`src/rtl/fgp_rx_framed.sv`:
```
// ---------------------------------------------------------------------------
// fgp_rx_framed
//   FGP packet parser for the receive path. Consumes the Ethernet payload as a
//   byte stream with an explicit end-of-frame marker, extracts a big-endian
//   offset, checks or skips the padding and forwards the data bytes together
//   with their index inside the packet. Short frames, non-zero padding and
//   out-of-range offsets are reported and the parser re-synchronises on the
//   next frame.
//
// Ports
//   clk         system clock
//   rst         asynchronous reset, active low
//   inclk       byte strobe; in / in_last are valid while inclk=1
//   in          payload byte
//   in_last     marks the final byte of the Ethernet payload
//   outclk      strobe for a forwarded data byte
//   out         forwarded data byte (holds while outclk=0)
//   out_idx     index of the data byte, 0..DATA_LEN-1 (holds while outclk=0)
//   setoff_req  one-cycle pulse: setoff_val carries a new offset
//   setoff_val  offset followed by OFFSET_SHIFT zero bits (holds)
//   done        one-cycle pulse together with the last data byte
//   err         one-cycle pulse: the packet was rejected
//   err_code    1=SHORT, 2=PAD, 3=RANGE; holds until the next err pulse
//
// All outputs are registered and follow the accepted byte by one cycle.
// ---------------------------------------------------------------------------
module fgp_rx_framed #(
  parameter int OFFSET_LEN    = 1,
  parameter int PADDING_LEN   = 127,
  parameter int DATA_LEN      = 768,
  parameter int OFFSET_SHIFT  = 9,
  parameter int MAX_OFFSET    = 2**(8*OFFSET_LEN),
  parameter int CHECK_PADDING = 1
) (
  input  logic                                 clk,
  input  logic                                 rst,
  input  logic                                 inclk,
  input  logic [7:0]                           in,
  input  logic                                 in_last,
  output logic                                 outclk,
  output logic [7:0]                           out,
  output logic [$clog2(DATA_LEN)-1:0]          out_idx,
  output logic                                 setoff_req,
  output logic [8*OFFSET_LEN+OFFSET_SHIFT-1:0] setoff_val,
  output logic                                 done,
  output logic                                 err,
  output logic [1:0]                           err_code
);

  localparam int OFF_W   = 8 * OFFSET_LEN;
  localparam int VAL_W   = OFF_W + OFFSET_SHIFT;
  localparam int IDX_W   = $clog2(DATA_LEN);
  // The counter also indexes the offset bytes, so it must reach at least 3.
  localparam int CNT_MAX = (PADDING_LEN > DATA_LEN) ?
                           ((PADDING_LEN > 4) ? PADDING_LEN : 4) :
                           ((DATA_LEN > 4) ? DATA_LEN : 4);
  localparam int CNT_W   = $clog2(CNT_MAX);

  localparam logic [CNT_W-1:0] OFF_LAST  = CNT_W'(OFFSET_LEN - 1);
  localparam logic [CNT_W-1:0] PAD_LAST  = CNT_W'(PADDING_LEN - 1);
  localparam logic [CNT_W-1:0] DATA_LAST = CNT_W'(DATA_LEN - 1);
  localparam logic [32:0]      MAX_OFF   = 33'(MAX_OFFSET);

  localparam logic [1:0] ERR_SHORT = 2'd1;
  localparam logic [1:0] ERR_PAD   = 2'd2;
  localparam logic [1:0] ERR_RANGE = 2'd3;

  typedef enum logic [1:0] {
    S_OFFSET  = 2'd0,
    S_PADDING = 2'd1,
    S_DATA    = 2'd2,
    S_DRAIN   = 2'd3
  } state_t;

  state_t             state_q, state_d;
  logic [CNT_W-1:0]   cnt_q, cnt_d;
  logic [OFF_W-1:0]   acc_q, acc_d;
  logic               outclk_q, outclk_d;
  logic [7:0]         out_q, out_d;
  logic [IDX_W-1:0]   out_idx_q, out_idx_d;
  logic               setoff_req_q, setoff_req_d;
  logic [VAL_W-1:0]   setoff_val_q, setoff_val_d;
  logic               done_q, done_d;
  logic               err_q, err_d;
  logic [1:0]         err_code_q, err_code_d;

  logic [OFF_W-1:0]   off_full_s;
  logic               off_ok_s;

  // Offset value including the byte currently on the input.
  assign off_full_s = (acc_q << 8) | OFF_W'(in);
  assign off_ok_s   = (33'(off_full_s) < MAX_OFF);

  // Next-state and registered-output computation.
  always_comb begin
    state_d      = state_q;
    cnt_d        = cnt_q;
    acc_d        = acc_q;
    outclk_d     = 1'b0;
    out_d        = out_q;
    out_idx_d    = out_idx_q;
    setoff_req_d = 1'b0;
    setoff_val_d = setoff_val_q;
    done_d       = 1'b0;
    err_d        = 1'b0;
    err_code_d   = err_code_q;

    if (inclk) begin
      case (state_q)
        S_OFFSET: begin
          acc_d = off_full_s;
          if (cnt_q == OFF_LAST) begin
            acc_d = '0;
            cnt_d = '0;
            if (off_ok_s) begin
              setoff_req_d = 1'b1;
              setoff_val_d = VAL_W'(off_full_s) << OFFSET_SHIFT;
              if (in_last) begin
                err_d      = 1'b1;
                err_code_d = ERR_SHORT;
                state_d    = S_OFFSET;
              end else begin
                state_d    = S_PADDING;
              end
            end else begin
              // RANGE wins over SHORT; an in_last here already ends the frame.
              err_d      = 1'b1;
              err_code_d = ERR_RANGE;
              state_d    = in_last ? S_OFFSET : S_DRAIN;
            end
          end else if (in_last) begin
            err_d      = 1'b1;
            err_code_d = ERR_SHORT;
            acc_d      = '0;
            cnt_d      = '0;
            state_d    = S_OFFSET;
          end else begin
            cnt_d = cnt_q + CNT_W'(1);
          end
        end

        S_PADDING: begin
          if ((CHECK_PADDING != 0) && (in != 8'h00)) begin
            err_d      = 1'b1;
            err_code_d = ERR_PAD;
            cnt_d      = '0;
            state_d    = in_last ? S_OFFSET : S_DRAIN;
          end else if (in_last) begin
            err_d      = 1'b1;
            err_code_d = ERR_SHORT;
            cnt_d      = '0;
            state_d    = S_OFFSET;
          end else if (cnt_q == PAD_LAST) begin
            cnt_d   = '0;
            state_d = S_DATA;
          end else begin
            cnt_d = cnt_q + CNT_W'(1);
          end
        end

        S_DATA: begin
          outclk_d  = 1'b1;
          out_d     = in;
          out_idx_d = cnt_q[IDX_W-1:0];
          if (cnt_q == DATA_LAST) begin
            done_d  = 1'b1;
            cnt_d   = '0;
            // Without in_last the frame carries trailing bytes to swallow.
            state_d = in_last ? S_OFFSET : S_DRAIN;
          end else if (in_last) begin
            err_d      = 1'b1;
            err_code_d = ERR_SHORT;
            cnt_d      = '0;
            state_d    = S_OFFSET;
          end else begin
            cnt_d = cnt_q + CNT_W'(1);
          end
        end

        S_DRAIN: begin
          if (in_last) begin
            state_d = S_OFFSET;
          end else begin
            state_d = S_DRAIN;
          end
        end

        default: begin
          state_d = S_OFFSET;
          cnt_d   = '0;
          acc_d   = '0;
        end
      endcase
    end else begin
      state_d = state_q;
    end
  end

  // State and output registers.
  always_ff @(posedge clk or negedge rst) begin
    if (!rst) begin
      state_q      <= S_OFFSET;
      cnt_q        <= '0;
      acc_q        <= '0;
      outclk_q     <= 1'b0;
      out_q        <= 8'h00;
      out_idx_q    <= '0;
      setoff_req_q <= 1'b0;
      setoff_val_q <= '0;
      done_q       <= 1'b0;
      err_q        <= 1'b0;
      err_code_q   <= 2'd0;
    end else begin
      state_q      <= state_d;
      cnt_q        <= cnt_d;
      acc_q        <= acc_d;
      outclk_q     <= outclk_d;
      out_q        <= out_d;
      out_idx_q    <= out_idx_d;
      setoff_req_q <= setoff_req_d;
      setoff_val_q <= setoff_val_d;
      done_q       <= done_d;
      err_q        <= err_d;
      err_code_q   <= err_code_d;
    end
  end

  assign outclk     = outclk_q;
  assign out        = out_q;
  assign out_idx    = out_idx_q;
  assign setoff_req = setoff_req_q;
  assign setoff_val = setoff_val_q;
  assign done       = done_q;
  assign err        = err_q;
  assign err_code   = err_code_q;

endmodule

```
`config.mk`:
```
export PLATFORM = ihp-sg13g2
export DESIGN_NAME = fgp_rx_framed
export DESIGN_NICKNAME = d
export VERILOG_FILES = /design/src/rtl/fgp_rx_framed.sv
export SDC_FILE = /design/constraint.sdc
export NUM_CORES = 1
export LEC_CHECK = 0
export BUFFER_PORTS_ARGS = -buffer_cell sg13g2_buf_2
export CAP_MARGIN = 5
export CORE_ASPECT_RATIO = 1.5
export CORE_MARGIN = 25
export CORE_UTILIZATION = 45
export DETAILED_ROUTE_END_ITERATION = 8
export PLACE_DENSITY = 0.69
export SLEW_MARGIN = 10
export SYNTH_ARGS = -nofsm -noshare
export SYNTH_HDL_FRONTEND = slang
export SYNTH_SLANG_ARGS = --single-unit
export TNS_END_PERCENT = 5
```
`constraint.sdc`:
```
create_clock -name clk -period 1.2 [get_ports clk]
set_clock_uncertainty 0.1 [all_clocks]
set_input_delay 0.18 -clock clk [delete_from_list [all_inputs] [get_ports clk]]
set_output_delay 0.18 -clock clk [all_outputs]
set_load 0.02 [all_outputs]
```
[Yosys cells after proc, flatten, opt, wreduce, memory -nomap -nowiden]
Index checks and enable logic that the tools add are counted.
Word-level totals
  word-level logic and storage cells: 60
  register bits after elaboration: 44
  bits of input ports: 12
Operators by class
  add/subtract/negate cells: 1
  reductions and logical operators: 9
  multiplexer cells: 33
  eq/ne operators: 7
Operators with widths (count)
  10-bit two-way mux: 6
  10-bit case mux with 3 select lines: 1
  2-bit two-way mux: 10
  1-bit two-way mux: 13
  10-bit by 1-bit adder with 10-bit output, second input constant: 1
  10-bit equality test, second input constant: 1
  10-bit by 7-bit equality test with 1-bit output, second input constant: 1
  10-bit logical NOT: 1
  2-bit case mux with 4 select lines: 1
  8-bit nonzero test: 1
  2-bit case mux with 3 select lines: 1
  2-bit AND reduction: 3
  3-bit AND reduction: 2
  2-bit equality test, second input constant: 2
  4-bit != test, second input constant: 1
  1-bit case mux with 3 select lines: 1
  3-bit nonzero test: 1
  2-bit by 1-bit equality test with 1-bit output, second input constant: 1
  2-bit logical NOT: 1
  2-bit != test, second input constant: 1

[Logic depth before layout (Yosys ltp)]
Gate-level depths: netlist of run 1.
  word-level depth: 5
  depth in mapped cells: 6

[Worst setup path after synthesis of run 1]
Ideal clock, no wire load.
  path type: register to register
  from: register cnt_q[0]
  to: register cnt_q[1]
  stages on the path, launching flop included: 7
  arrival time: 0.832 ns
  setup slack: 0.146 ns
  required time: 0.978 ns
  period minus slack after synthesis: 1.054 ns
  cells stage by stage: dfrbpq_1 -> buf_8 -> or4_1 -> nor4_2 -> nor3_2 -> a22oi_1 -> o21ai_1
On the way
  longest elaborated chain between the ends: 5
  elaborated cells between the ends (all ways): 11
Ends and longest elaborated chain
  from (decl): RTL line 76  | logic [CNT_W-1:0] cnt_q, cnt_d;
  from (signal assigned): RTL line 215  | cnt_q <= cnt_d;
  10-bit by 1-bit adder with 10-bit output or 10-bit by 7-bit equality test with 1-bit output (tied branches)
  10-bit two-way mux: RTL line 153  | end else if (cnt_q == PAD_LAST) begin
  10-bit two-way mux: RTL line 148  | end else if (in_last) begin
  10-bit two-way mux: RTL line 143  | if ((CHECK_PADDING != 0) && (in != 8'h00)) begin
  10-bit case mux with 3 select lines (*): RTL line 109  | case (state_q)
Every way passes the cells marked *; elsewhere a longest branch is shown, timed or not.
A chain may end at the register's enable or synchronous reset.

[Worst setup path after layout of run 1]
  from: register cnt_q[7]
  to: register setoff_val_q[11] (netlist: setoff_val[11])
On the way
  longest elaborated chain between the ends: 2
Ends and longest elaborated chain
  10-bit logical NOT: RTL line 112  | if (cnt_q == OFF_LAST) begin
  3-bit AND reduction (no source line)
  to (signal assigned): RTL line 221  | setoff_val_q <= setoff_val_d;
  to (decl): RTL line 82  | logic [VAL_W-1:0] setoff_val_q, setoff_val_d;
No other way between the ends.

==> results by group, run 1 <==
Global route
  • GRT Resource Usage Total: 5.178%
  • Vias in the first global route: 1711
  • First-pass GRT wire length: 11550 um
  • Initial antenna violation count: 0
  • Total grt overflow: 0
  • Largest net degree at the start of global routing: 9

STA
  • F_max: 872.5 MHz
  • Count of final max-slew check failures: 0
  • Part of the cycle the worst path needs: 95.52%
  • RSZ-0062 raised after global routing: yes
  • Max-fanout violation count: 0
  • Minimum clock period: 1146 ps
  • Final Hold Viols: 0
  • Final Setup Violations: 0
  • Least-Margin Pin Slew: 212.5 ps
  • Setup ws final: 53.81 ps
  • Max-slew headroom: 91.53%

Power
  • Internal Pwr Total: 3661 uW
  • Tot Pwr: 4904 uW
  • Maximum vdd drop: 0.01174 V
  • Switching share of power: 25.35%
  • Psw: 1243 uW
  • Clock Power Share: 12.2%
  • Combinational share of power: 30.2%
  • Leakage: 0.2488 uW
  • Flop pwr share: 57.6%
  • P per Cell Area: 1066 nW/um2

Drt
  • Remaining DRCs: 0
  • Routed vias/inst: 5.918
  • Wirelength per Cell: 26.02 um
  • Total wire length: 7259 um
  • Total number of vias: 1651
  • DRT Pass-1 Iters: 4
  • Initial DRC Count: 80
  • DRT antenna net count: 0

Critical path
  • Worst Path Required: 1210 ps
  • Crit Path Category: flop to flop
  • Worst Setup Start Kind: flop
  • Crit end category: flop
  • Worst EP arrival: 1160 ps
  • CP Max Fanout: 7

CTS
  • Max clock buf depth: 2
  • H-tree Lvls: 3
  • CTS Buf Count: 9
  • Clock Pin Slew Worst Setup and Hold Paths: 50 ps
  • TritonCTS clock tree: built
  • Hold buffer count at CTS: 0
  • Clk Latency, worst-skew pair: 230 ps
  • Setup bufs post-CTS: 0
  • Clock tree sinks: 44
  • Root Driver: buf_4

Floorplanning
  • Num tapcells: 0
  • Starting Density: 46.82%
  • Die Wd: 125.5 um
  • # IOs: 53
  • FP Rows: 29
  • Die area: 20470 um2
  • Die Span Y: 163.2 um
  • Core Footprint: 8208 um2

Synth
  • Synth area leader: dfrbpq_1
  • Yosys top cell area share: 56.09%
  • Post-synthesis mux area share: 10.91%
  • Avg Cell Area, Syn: 19.81 um2
  • Syn Inst Count: 194
  • Post-synthesis compound-gate area fraction: 8.448%
  • Yosys reg bits: 44
  • XOR/XNOR Fraction of Synth Area: 0%
  • Post-synthesis simple-gate area fraction: 17.19%
  • Largest family of logic cells by synthesized area: simple AND/OR/NAND/NOR gates
  • Post-synthesis sequential area ratio: 56.09%
  • Largest cells by area after synthesis: dfrbpq_1 (56%), mux2_1 (10%), o21ai_1 (4.2%)
  • YS warnings: 1
  • Synth cell types: 35
  • Mapped cell area: 3843 um2

Placement
  • Port Buffers: 43
  • Gpl congestion: 0.5210
  • Final HPWL DP: 5912 um
  • Cell Area, Placed: 4427 um2
  • Setup WS pre-CTS: -52.42 ps
  • Dpl cells: 266

Layout
  • Fin nets: 289
  • Finished Layout Cells: 279
  • Antenna Cells: 0
  • Area Overhead vs Synth: 19.69%
  • Fin area: 4600 um2
  • Share of cells above drive strength 1: 28.67%

Worst hold path
  • Worst min path class: primary input to flop

Run
  • Max Cap Viol: 0

Run status
  • Status: completed
[cell usage in the layout, fill, tap and decap left out, drive strengths merged]
| cell type | netlist | routed |
|---|---|---|
| o21ai | 18 | 18 |
| buf | 19 | 92 |
| or4 | 2 | 2 |
| nor2 | 4 | 4 |
| nand2b | 3 | 3 |
| inv | 11 | 15 |
| and3 | 3 | 3 |
| a21oi | 8 | 8 |
| or2 | 2 | 2 |
| nor4 | 7 | 7 |
| mux2 | 23 | 23 |
| a221oi | 1 | 1 |
| and2 | 2 | 2 |
| tielo | 1 | 9 |
| and4 | 3 | 3 |
| a22oi | 4 | 4 |
| or3 | 1 | 1 |
| nor2b | 2 | 2 |
| a21o | 2 | 2 |
| nand4 | 5 | 5 |
| nor3 | 3 | 3 |
| dfrbpq | 44 | 44 |
| nand3 | 5 | 5 |
| nand2 | 19 | 19 |
| nand3b | 2 | 2 |
[flip-flops by register name, indices dropped and copies added, names as in the netlist]
register	count
cnt_q	10
done	1
err	1
err_code	2
out	8
out_idx	10
outclk	1
setoff_req	1
setoff_val	8
state_q	2
[through the flow]
step,hold slack (ps),setup TNS [ps],utilization [%]
6_report,71.76,0,56.03
5_1_grt,48.82,-43.53,56.03
2_1_floorplan,159.4,0,-
4_1_cts,62.77,0,55.88
3_5_place_dp,177.3,-211.6,53.93
3_3_place_gp,172.7,-102.9,53.93
[per-layer routing]
layer / GRT usage, % / vias up / routed length (um)
Metal2: 14.81 / 744 / 4109
Metal3: 6.887 / 31 / 2944
Metal1: - / 876 / -
Metal5: 0 / - / 0
Metal4: 0 / 0 / 205
[cells in the mapped netlist]
cell,number
a21oi_2,1
mux2_2,1
nor4_2,4
a22oi_1,4
or2_1,1
buf_8,4
nor2_1,4
tielo,1
or2_2,1
nand2_2,2
and3_2,1
and2_1,2
buf_4,1
nand3_1,5
nor2b_1,2
inv_1,11
mux2_1,22
dfrbpq_1,44
nand3b_1,2
nand2b_1,3
or3_1,1
or4_1,2
a21o_1,2
nand2_1,17
and4_1,3
nand4_1,5
o21ai_1,18
buf_2,3
a21oi_1,7
nor3_1,2
a221oi_1,1
and3_1,2
nor3_2,1
nor4_1,3
buf_1,11
[timing repair]
action | 4_1_cts | 5_1_grt
pin swaps | 0 | 2
setup endpoints to repair | 2 | 15
gates resized for setup | 1 | 7
[worst max-delay path, cell delays in order (launching register included)]
cell and delay [ps]:
dfrbpq_2 210, nor4_2 170, and3_2 200, nand2_2 100
buf_8 110, mux2_1 130
[worst paths after layout]
check / from / endpoint / slack (ps) / cells after the start
min in group asynchronous: rst / out_idx[1] / 100 / 1
max in group asynchronous: rst / err / 620 / 2
min reg2reg: out_idx[2] / out_idx[2] / 190 / 2
min: in[0] / out[0] / 70 / 2
max: cnt_q[7] / setoff_val[11] / 50 / 5
max reg2reg: cnt_q[7] / setoff_val[11] / 50 / 5
[cell families (layout without fill, tap and decap cells)]
logic type	after synthesis	in the layout
other	1	9
multiplexers	23	23
buffers and inverters	30	107
AO/OA/AOI/OAI	33	33
flip-flops	44	44
AND/OR/NAND/NOR	63	63
[power by group through the flow]
stage	sequential (uW)	clock, uW	combinational, uW
floorplan	3020	0	793
global placement	2840	0	1500
detailed placement	2850	0	1500
CTS	2820	618	1510
global route	2870	685	1620
finish	2830	600	1480
[cell type report]
class                   instances  area (um2)
tie cells                       9       65.32
flip-flops and latches         44        2166
clock inverters                 4       21.77
clock buffers                   9       130.6
multi-input cells             119        1413
repair buffers                 83       742.1
fillers                       458        3609
inverters                      11       59.88
Note: power is estimated with default switching activity, not from simulation.
==> run 2, diff against run 1 <==
PLACE_DENSITY = 0.78   (was 0.69)
==> results by group, run 2 (synthesis results as in run 1) <==
Drt
  • Initial DRC Count: 135 (+69%)
  • Total wire length: 7629 um (+5.1%)
  • Total number of vias: 1735 (+5.1%)
  • Routed vias/inst: 6.088 (+2.9%)
  • Remaining DRCs: 0 (unchanged)
  • Wirelength per Cell: 26.77 um (+2.9%)
  • DRT antenna net count: 0 (unchanged)
  • DRT Pass-1 Iters: 4 (unchanged)

Layout
  • FILL cells: 425 (-7.2%)
  • Fin nets: 295 (+2.1%)
  • Share of cells above drive strength 1: 28.07% (-0.60 points)
  • Most common cell after layout, fill and taps aside: buf_2
  • Area Overhead vs Synth: 20.73%
  • Most frequent cells in the layout: buf_2 (46), buf_1 (38), dfrbpq_1 (37), mux2_1 (22), o21ai_1 (18)
  • Antenna Cells: 0 (unchanged)

Power
  • Flop pwr share: 57.2% (-0.4 points)
  • Maximum vdd drop: 0.002971 V (-75%)
  • Psw: 1302 uW (+4.8%)
  • P per Cell Area: 1073 nW/um2 (+0.67%)
  • Combinational share of power: 30.7% (+0.5 points)
  • Switching share of power: 26.15% (+0.80 points)
  • Clock Power Share: 12.1% (about the same)
  • Tot Pwr: 4980 uW (+1.5%)
  • Leakage: 0.2519 uW (+1.2%)
  • Internal Pwr Total: 3677 uW (+0.45%)

Critical path
  • Crit end category: flop
  • Worst Path Required: 1210 ps (about the same)
  • Reg2reg path depth: 5 (unchanged)
  • FF-to-FF setup slack: 50 ps (about the same)
  • Worst EP arrival: 1160 ps (about the same)
  • Crit. Startpoint: cnt_q[7]
  • R2R Path Start: cnt_q[7]
  • Worst Setup Start Kind: flop
  • CP Max Fanout: 7 (unchanged)
  • Worst R2R End: cnt_q[1]
  • Critical Path Sink: cnt_q[1]
  • Crit Path Category: flop to flop

Placement
  • Gpl congestion: 0.5481 (+5.2%)
  • Final HPWL DP: 6079 um (+2.8%)
  • Port Buffers: 43 (unchanged)

Run status
  • Status: completed

Global route
  • Vias in the first global route: 1758 (+2.7%)
  • First-pass GRT wire length: 11850 um (+2.6%)
  • GRT Resource Usage Total: 5.277% (+0.099 points)
  • Largest net degree at the start of global routing: 9 (unchanged)
  • Total grt overflow: 0 (unchanged)
  • Initial antenna violation count: 0 (unchanged)

Run
  • Max Cap Viol: 0 (unchanged)

STA
  • Post-route setup TNS: 0 ps (unchanged)
  • Count of final max-slew check failures: 0 (unchanged)
  • F_max: 870.6 MHz (-0.21%)
  • Final Hold Viols: 0 (unchanged)
  • Max-slew headroom: 91.66% (+0.13 points)
  • Least-Margin Pin Slew: 209.1 ps (-3.361 ps)
  • Max-fanout violation count: 0 (unchanged)
  • Final Setup Violations: 0 (unchanged)
  • Part of the cycle the worst path needs: 95.72% (+0.20 points)
  • RSZ-0062 raised after global routing: yes
  • Minimum clock period: 1149 ps (+2.448 ps)

Floorplanning
  • FP Rows: 29 (unchanged)
  • Num tapcells: 0 (unchanged)
  • Die Wd: 125.5 um (unchanged)
  • Core Footprint: 8208 um2 (unchanged)
  • # IOs: 53 (unchanged)
  • Die area: 20470 um2 (unchanged)
  • Starting Density: 46.82% (unchanged)
  • Die Span Y: 163.2 um (unchanged)

CTS
  • Clock Pin Slew Worst Setup and Hold Paths: 50 ps (about the same)
  • TritonCTS clock tree: built
  • H-tree Lvls: 3 (unchanged)
  • Root Driver: buf_4
  • Max clock buf depth: 2 (unchanged)
  • CTS Buf Count: 9 (unchanged)
  • Clock tree sinks: 44 (unchanged)
  • Clk Latency, worst-skew pair: 230 ps (about the same)

Worst hold path
  • Worst min path class: primary input to flop
run 2: per-stage QoR:
step | hold WS (ps) | setup slack (ps) | cell area [um2] | util [%] | std cells
detailed placement | 177.6 | -48.81 | 4416 | 53.80 | 266
CTS | 65.22 | 7.351 | 4576 | 55.75 | 279
floorplan | 159.4 | 146.1 | 3901 | - | 202
global placement | 172.5 | -14.50 | 4416 | 53.80 | 266
global route | 52.74 | -5.847 | 4639 | 56.52 | 285
finish | 75.60 | 51.36 | 4639 | 56.52 | 285
run 2: worst min path at each step:
| stage | startpoint | to | slack, ps | cells after the start |
|---|---|---|---|---|
| 2_1_floorplan | in_last | state_q[1] | 160 | 1 |
| 3_3_place_gp | out_idx[2] | out_idx[2] | 170 | 2 |
| 6_report | in[5] | out[5] | 80 | 2 |
| 3_5_place_dp | out_idx[8] | out_idx[8] | 180 | 2 |
| 4_1_cts | in[5] | out[5] | 70 | 2 |
| 5_1_grt | in[5] | out[5] | 50 | 2 |
run 2: layout make-up:
class / count / area, um2 / share of cell area, %
tie: 9 / 65.32 / 1.408
clock buffer: 9 / 130.6 / 2.816
multi-input combinational: 119 / 1419 / 30.58
timing repair buffer: 89 / 774.7 / 16.70
sequential: 44 / 2168 / 46.73
clock inverter: 4 / 21.77 / 0.4693
inverter: 11 / 59.88 / 1.291
run 2: critical path: stages, from the launching register on:
cell	delay, ps
dfrbpq_2	230
or4_1	240
nor4_2	200
nor3_2	110
a22oi_1	100
o21ai_1	50
run 2: what timing repair did:
action | 4_1_cts | 5_1_grt
hold buffers | 0 | 0
pin swaps | 0 | 4
gates resized for setup | 1 | 8
setup buffers | 0 | 6
setup endpoints to repair | 1 | 20
run 2: power by group through the flow:
stage,logic (uW),registers (uW),clock network [uW]
final,1530,2850,602
after global routing,1670,2880,683
after CTS,1510,2840,616
after detailed placement,1500,2870,0
after global placement,1480,2850,0
after floorplan,793,3020,0
run 2: layer usage:
layer | up-vias | GRT usage [%] | routed length, um
Metal4 | 0 | 0.02289 | 267
Metal2 | 801 | 13.92 | 4087
Metal1 | 882 | - | -
Metal5 | - | 0 | 0
Metal3 | 52 | 7.896 | 3274
==> run 3, diff against run 2 <==
--- a/config.mk
+++ b/config.mk
@@ -12,5 +12,5 @@
 export CORE_UTILIZATION = 45
 export DETAILED_ROUTE_END_ITERATION = 8
-export PLACE_DENSITY = 0.78
+export PLACE_DENSITY = 0.81
 export SLEW_MARGIN = 10
 export SYNTH_ARGS = -nofsm -noshare
==> constraint.sdc (replaced) <==
create_clock -name clk -period 1.05 [get_ports clk]
set_clock_uncertainty 0.1 [all_clocks]
set_input_delay 0.1575 -clock clk [delete_from_list [all_inputs] [get_ports clk]]
set_output_delay 0.1575 -clock clk [all_outputs]
set_load 0.01 [all_outputs]
==> results by group, run 3 (synthesis results as in run 1) <==
Run status
  • Status: complete, but fails checks
  • Failing checks: setup timing

Drt
  • Initial DRC Count: 109 (-19%)
  • Total number of vias: 1858 (+7.1%)
  • DRT Metal2 WL: 4553 um (+11%)
  • DRT Pass-1 Iters: 4 (unchanged)
  • DR WL Metal3: 3107 um (-5.1%)
  • Wirelength per Cell: 25.88 um (-3.3%)
  • Remaining DRCs: 0 (unchanged)
  • DRT antenna net count: 0 (unchanged)
  • Total wire length: 8126 um (+6.5%)
  • Metal4 wire length: 464 um (+74%)
  • Routed vias/inst: 5.917 (-2.8%)

Power
  • Leakage: 0.2411 uW (-4.3%)
  • P per Cell Area: 1152 nW/um2 (+7.4%)
  • Maximum vdd drop: 0.005744 V (+93%)

Global route
  • Largest net degree at the start of global routing: 9 (unchanged)
  • Total grt overflow: 0 (unchanged)
  • First-pass GRT wire length: 12660 um (+6.9%)
  • GRT Resource Usage Total: 5.610% (+0.33 points)
  • Initial antenna violation count: 0 (unchanged)
  • Vias in the first global route: 1864 (+6.0%)

Placement
  • Gpl congestion: 0.5245 (-4.3%)
  • Cell Area, Placed: 4630 um2 (+4.8%)
  • Port Buffers: 43 (unchanged)
  • Dpl cells: 294 (+11%)
  • Final HPWL DP: 6546 um (+7.7%)

Critical path
  • Reg2reg path depth: 5 (unchanged)
  • CP max-delay cell: dfrbpq_1
  • Crit end category: flop
  • Worst R2R End: setoff_val[9]
  • CP peak stage delay: 220 ps (-20 ps)
  • Worst Path Required: 1050 ps (-160 ps)
  • Worst EP arrival: 1170 ps (about the same)
  • FF-to-FF setup slack: -120 ps (-170 ps)
  • Crit Path Category: flop to flop
  • R2R Path Start: cnt_q[0]
  • CP Max Fanout: 4 (-3)
  • Worst Setup Start Kind: flop
  • Cell Chain, Critical Path: nor4_2, and3_2, nand2_2, buf_1, mux2_1

STA
  • Part of the cycle the worst path needs: 111.1% (+15 points)
  • Max-slew headroom: 91.30% (-0.36 points)
  • F_max: 857.0 MHz (-1.6%)
  • Setup ws final: -116.9 ps (-168.3 ps)
  • Least-Margin Pin Slew: 218.1 ps (+9.031 ps)
  • Count of final max-slew check failures: 0 (unchanged)
  • RSZ-0062 raised after global routing: yes
  • Final Setup Violations: 23 (+23)
  • Max-fanout violation count: 0 (unchanged)
  • Minimum clock period: 1167 ps (+18.26 ps)
  • Final Hold Viols: 0 (unchanged)

CTS
  • Hold buffer count at CTS: 0 (unchanged)
  • H-tree Lvls: 3 (unchanged)
  • Root Driver: buf_4
  • Max clock buf depth: 2 (unchanged)
  • CTS Buf Count: 9 (unchanged)
  • Clock tree sinks: 44 (unchanged)
  • Clk Latency, worst-skew pair: 230 ps (about the same)
  • TritonCTS clock tree: built
  • Clock Pin Slew Worst Setup and Hold Paths: 40 ps (about the same)

Layout
  • Antenna Cells: 0 (unchanged)
  • Most frequent cells in the layout: buf_1 (65), buf_2 (47), dfrbpq_1 (36), mux2_1 (22), o21ai_1 (18)
  • Fin area: 4883 um2 (+5.2%)
  • Finished Layout Cells: 314 (+10%)
  • Share of cells above drive strength 1: 27.71% (-0.36 points)
  • Area Overhead vs Synth: 27.05%
  • FILL cells: 410 (-3.5%)
  • Most common cell after layout, fill and taps aside: buf_1
  • Fin util: 59.48% (+3.0 points)
  • Fin nets: 324 (+9.8%)

Worst hold path
  • Hold Path End: err
  • Hold Path Cell Cnt: 2 (unchanged)
  • Hold_sp: inclk
  • Worst min path class: primary input to flop

Floorplanning
  • Starting Density: 46.82% (unchanged)
  • Num tapcells: 0 (unchanged)
  • # IOs: 53 (unchanged)
  • Die Wd: 125.5 um (unchanged)
  • Die area: 20470 um2 (unchanged)
  • FP Rows: 29 (unchanged)
  • Die Span Y: 163.2 um (unchanged)
  • Core Footprint: 8208 um2 (unchanged)

Run
  • Max Cap Viol: 0 (unchanged)
## run 3: critical path: cells and delay by family, from the launching register on
kind | cells | cell delay, ps
muxes | 1 | 140
buffers and inverters | 1 | 100
DFF | 1 | 220
and+or+nand+nor | 3 | 480
## run 3: layout make-up
class | instances | area, um2 | area share [%]
tie cells | 9 | 65.32 | 1.338
clock buffers | 9 | 130.6 | 2.676
flip-flops and latches | 44 | 2170 | 44.44
repair buffers | 118 | 1003 | 20.55
clock inverters | 4 | 21.77 | 0.4459
multi-input cells | 119 | 1432 | 29.32
inverters | 11 | 59.88 | 1.226
## run 3: per-layer routing
layer,vias up,GRT usage (%),share of wire (%)
Metal1,943,-,-
Metal2,835,16.25,56
Metal3,80,7.252,38
Metal4,0,0.06868,5.7
Metal5,-,0,0
## run 3: timing repair
| item | CTS | global route |
|---|---|---|
| setup buffers | 4 | 3 |
| setup endpoints to repair | 28 | 27 |
| pin swaps | 5 | 9 |
| gates resized for setup | 8 | 8 |
| endpoints found under the hold margin | 0 | 0 |
## run 3: through the flow
stage / power, uW / TNS, ps / hold slack [ps] / setup slack, ps
6_report: 5627 / -1592 / 41.63 / -116.9
5_1_grt: 5914 / -3018 / 25.60 / -179.3
4_1_cts: 5643 / -1121 / 33.21 / -97.92
3_5_place_dp: 4925 / -2720 / 175.7 / -182.6
3_3_place_gp: 4844 / -1896 / 173.2 / -157.0
2_1_floorplan: 4196 / -25.62 / 136.9 / -3.202
## run 3: power breakdown
| group | total [uW] | internal (uW) | switching (uW) |
|---|---|---|---|
| registers | 3240 | 3030 | 217 |
| logic | 1700 | 915 | 782 |
| clock network | 687 | 326 | 361 |
## run 3: worst max path at each step
stage,start,to,cells past startpoint
final,cnt_q[0],setoff_val[9],5
after global routing,cnt_q[6],cnt_q[9],6
after CTS,cnt_q[2],cnt_q[9],6
after detailed placement,in[2],cnt_q[0],6
after global placement,in[2],cnt_q[1],6
after floorplan,cnt_q[0],setoff_val[10],6
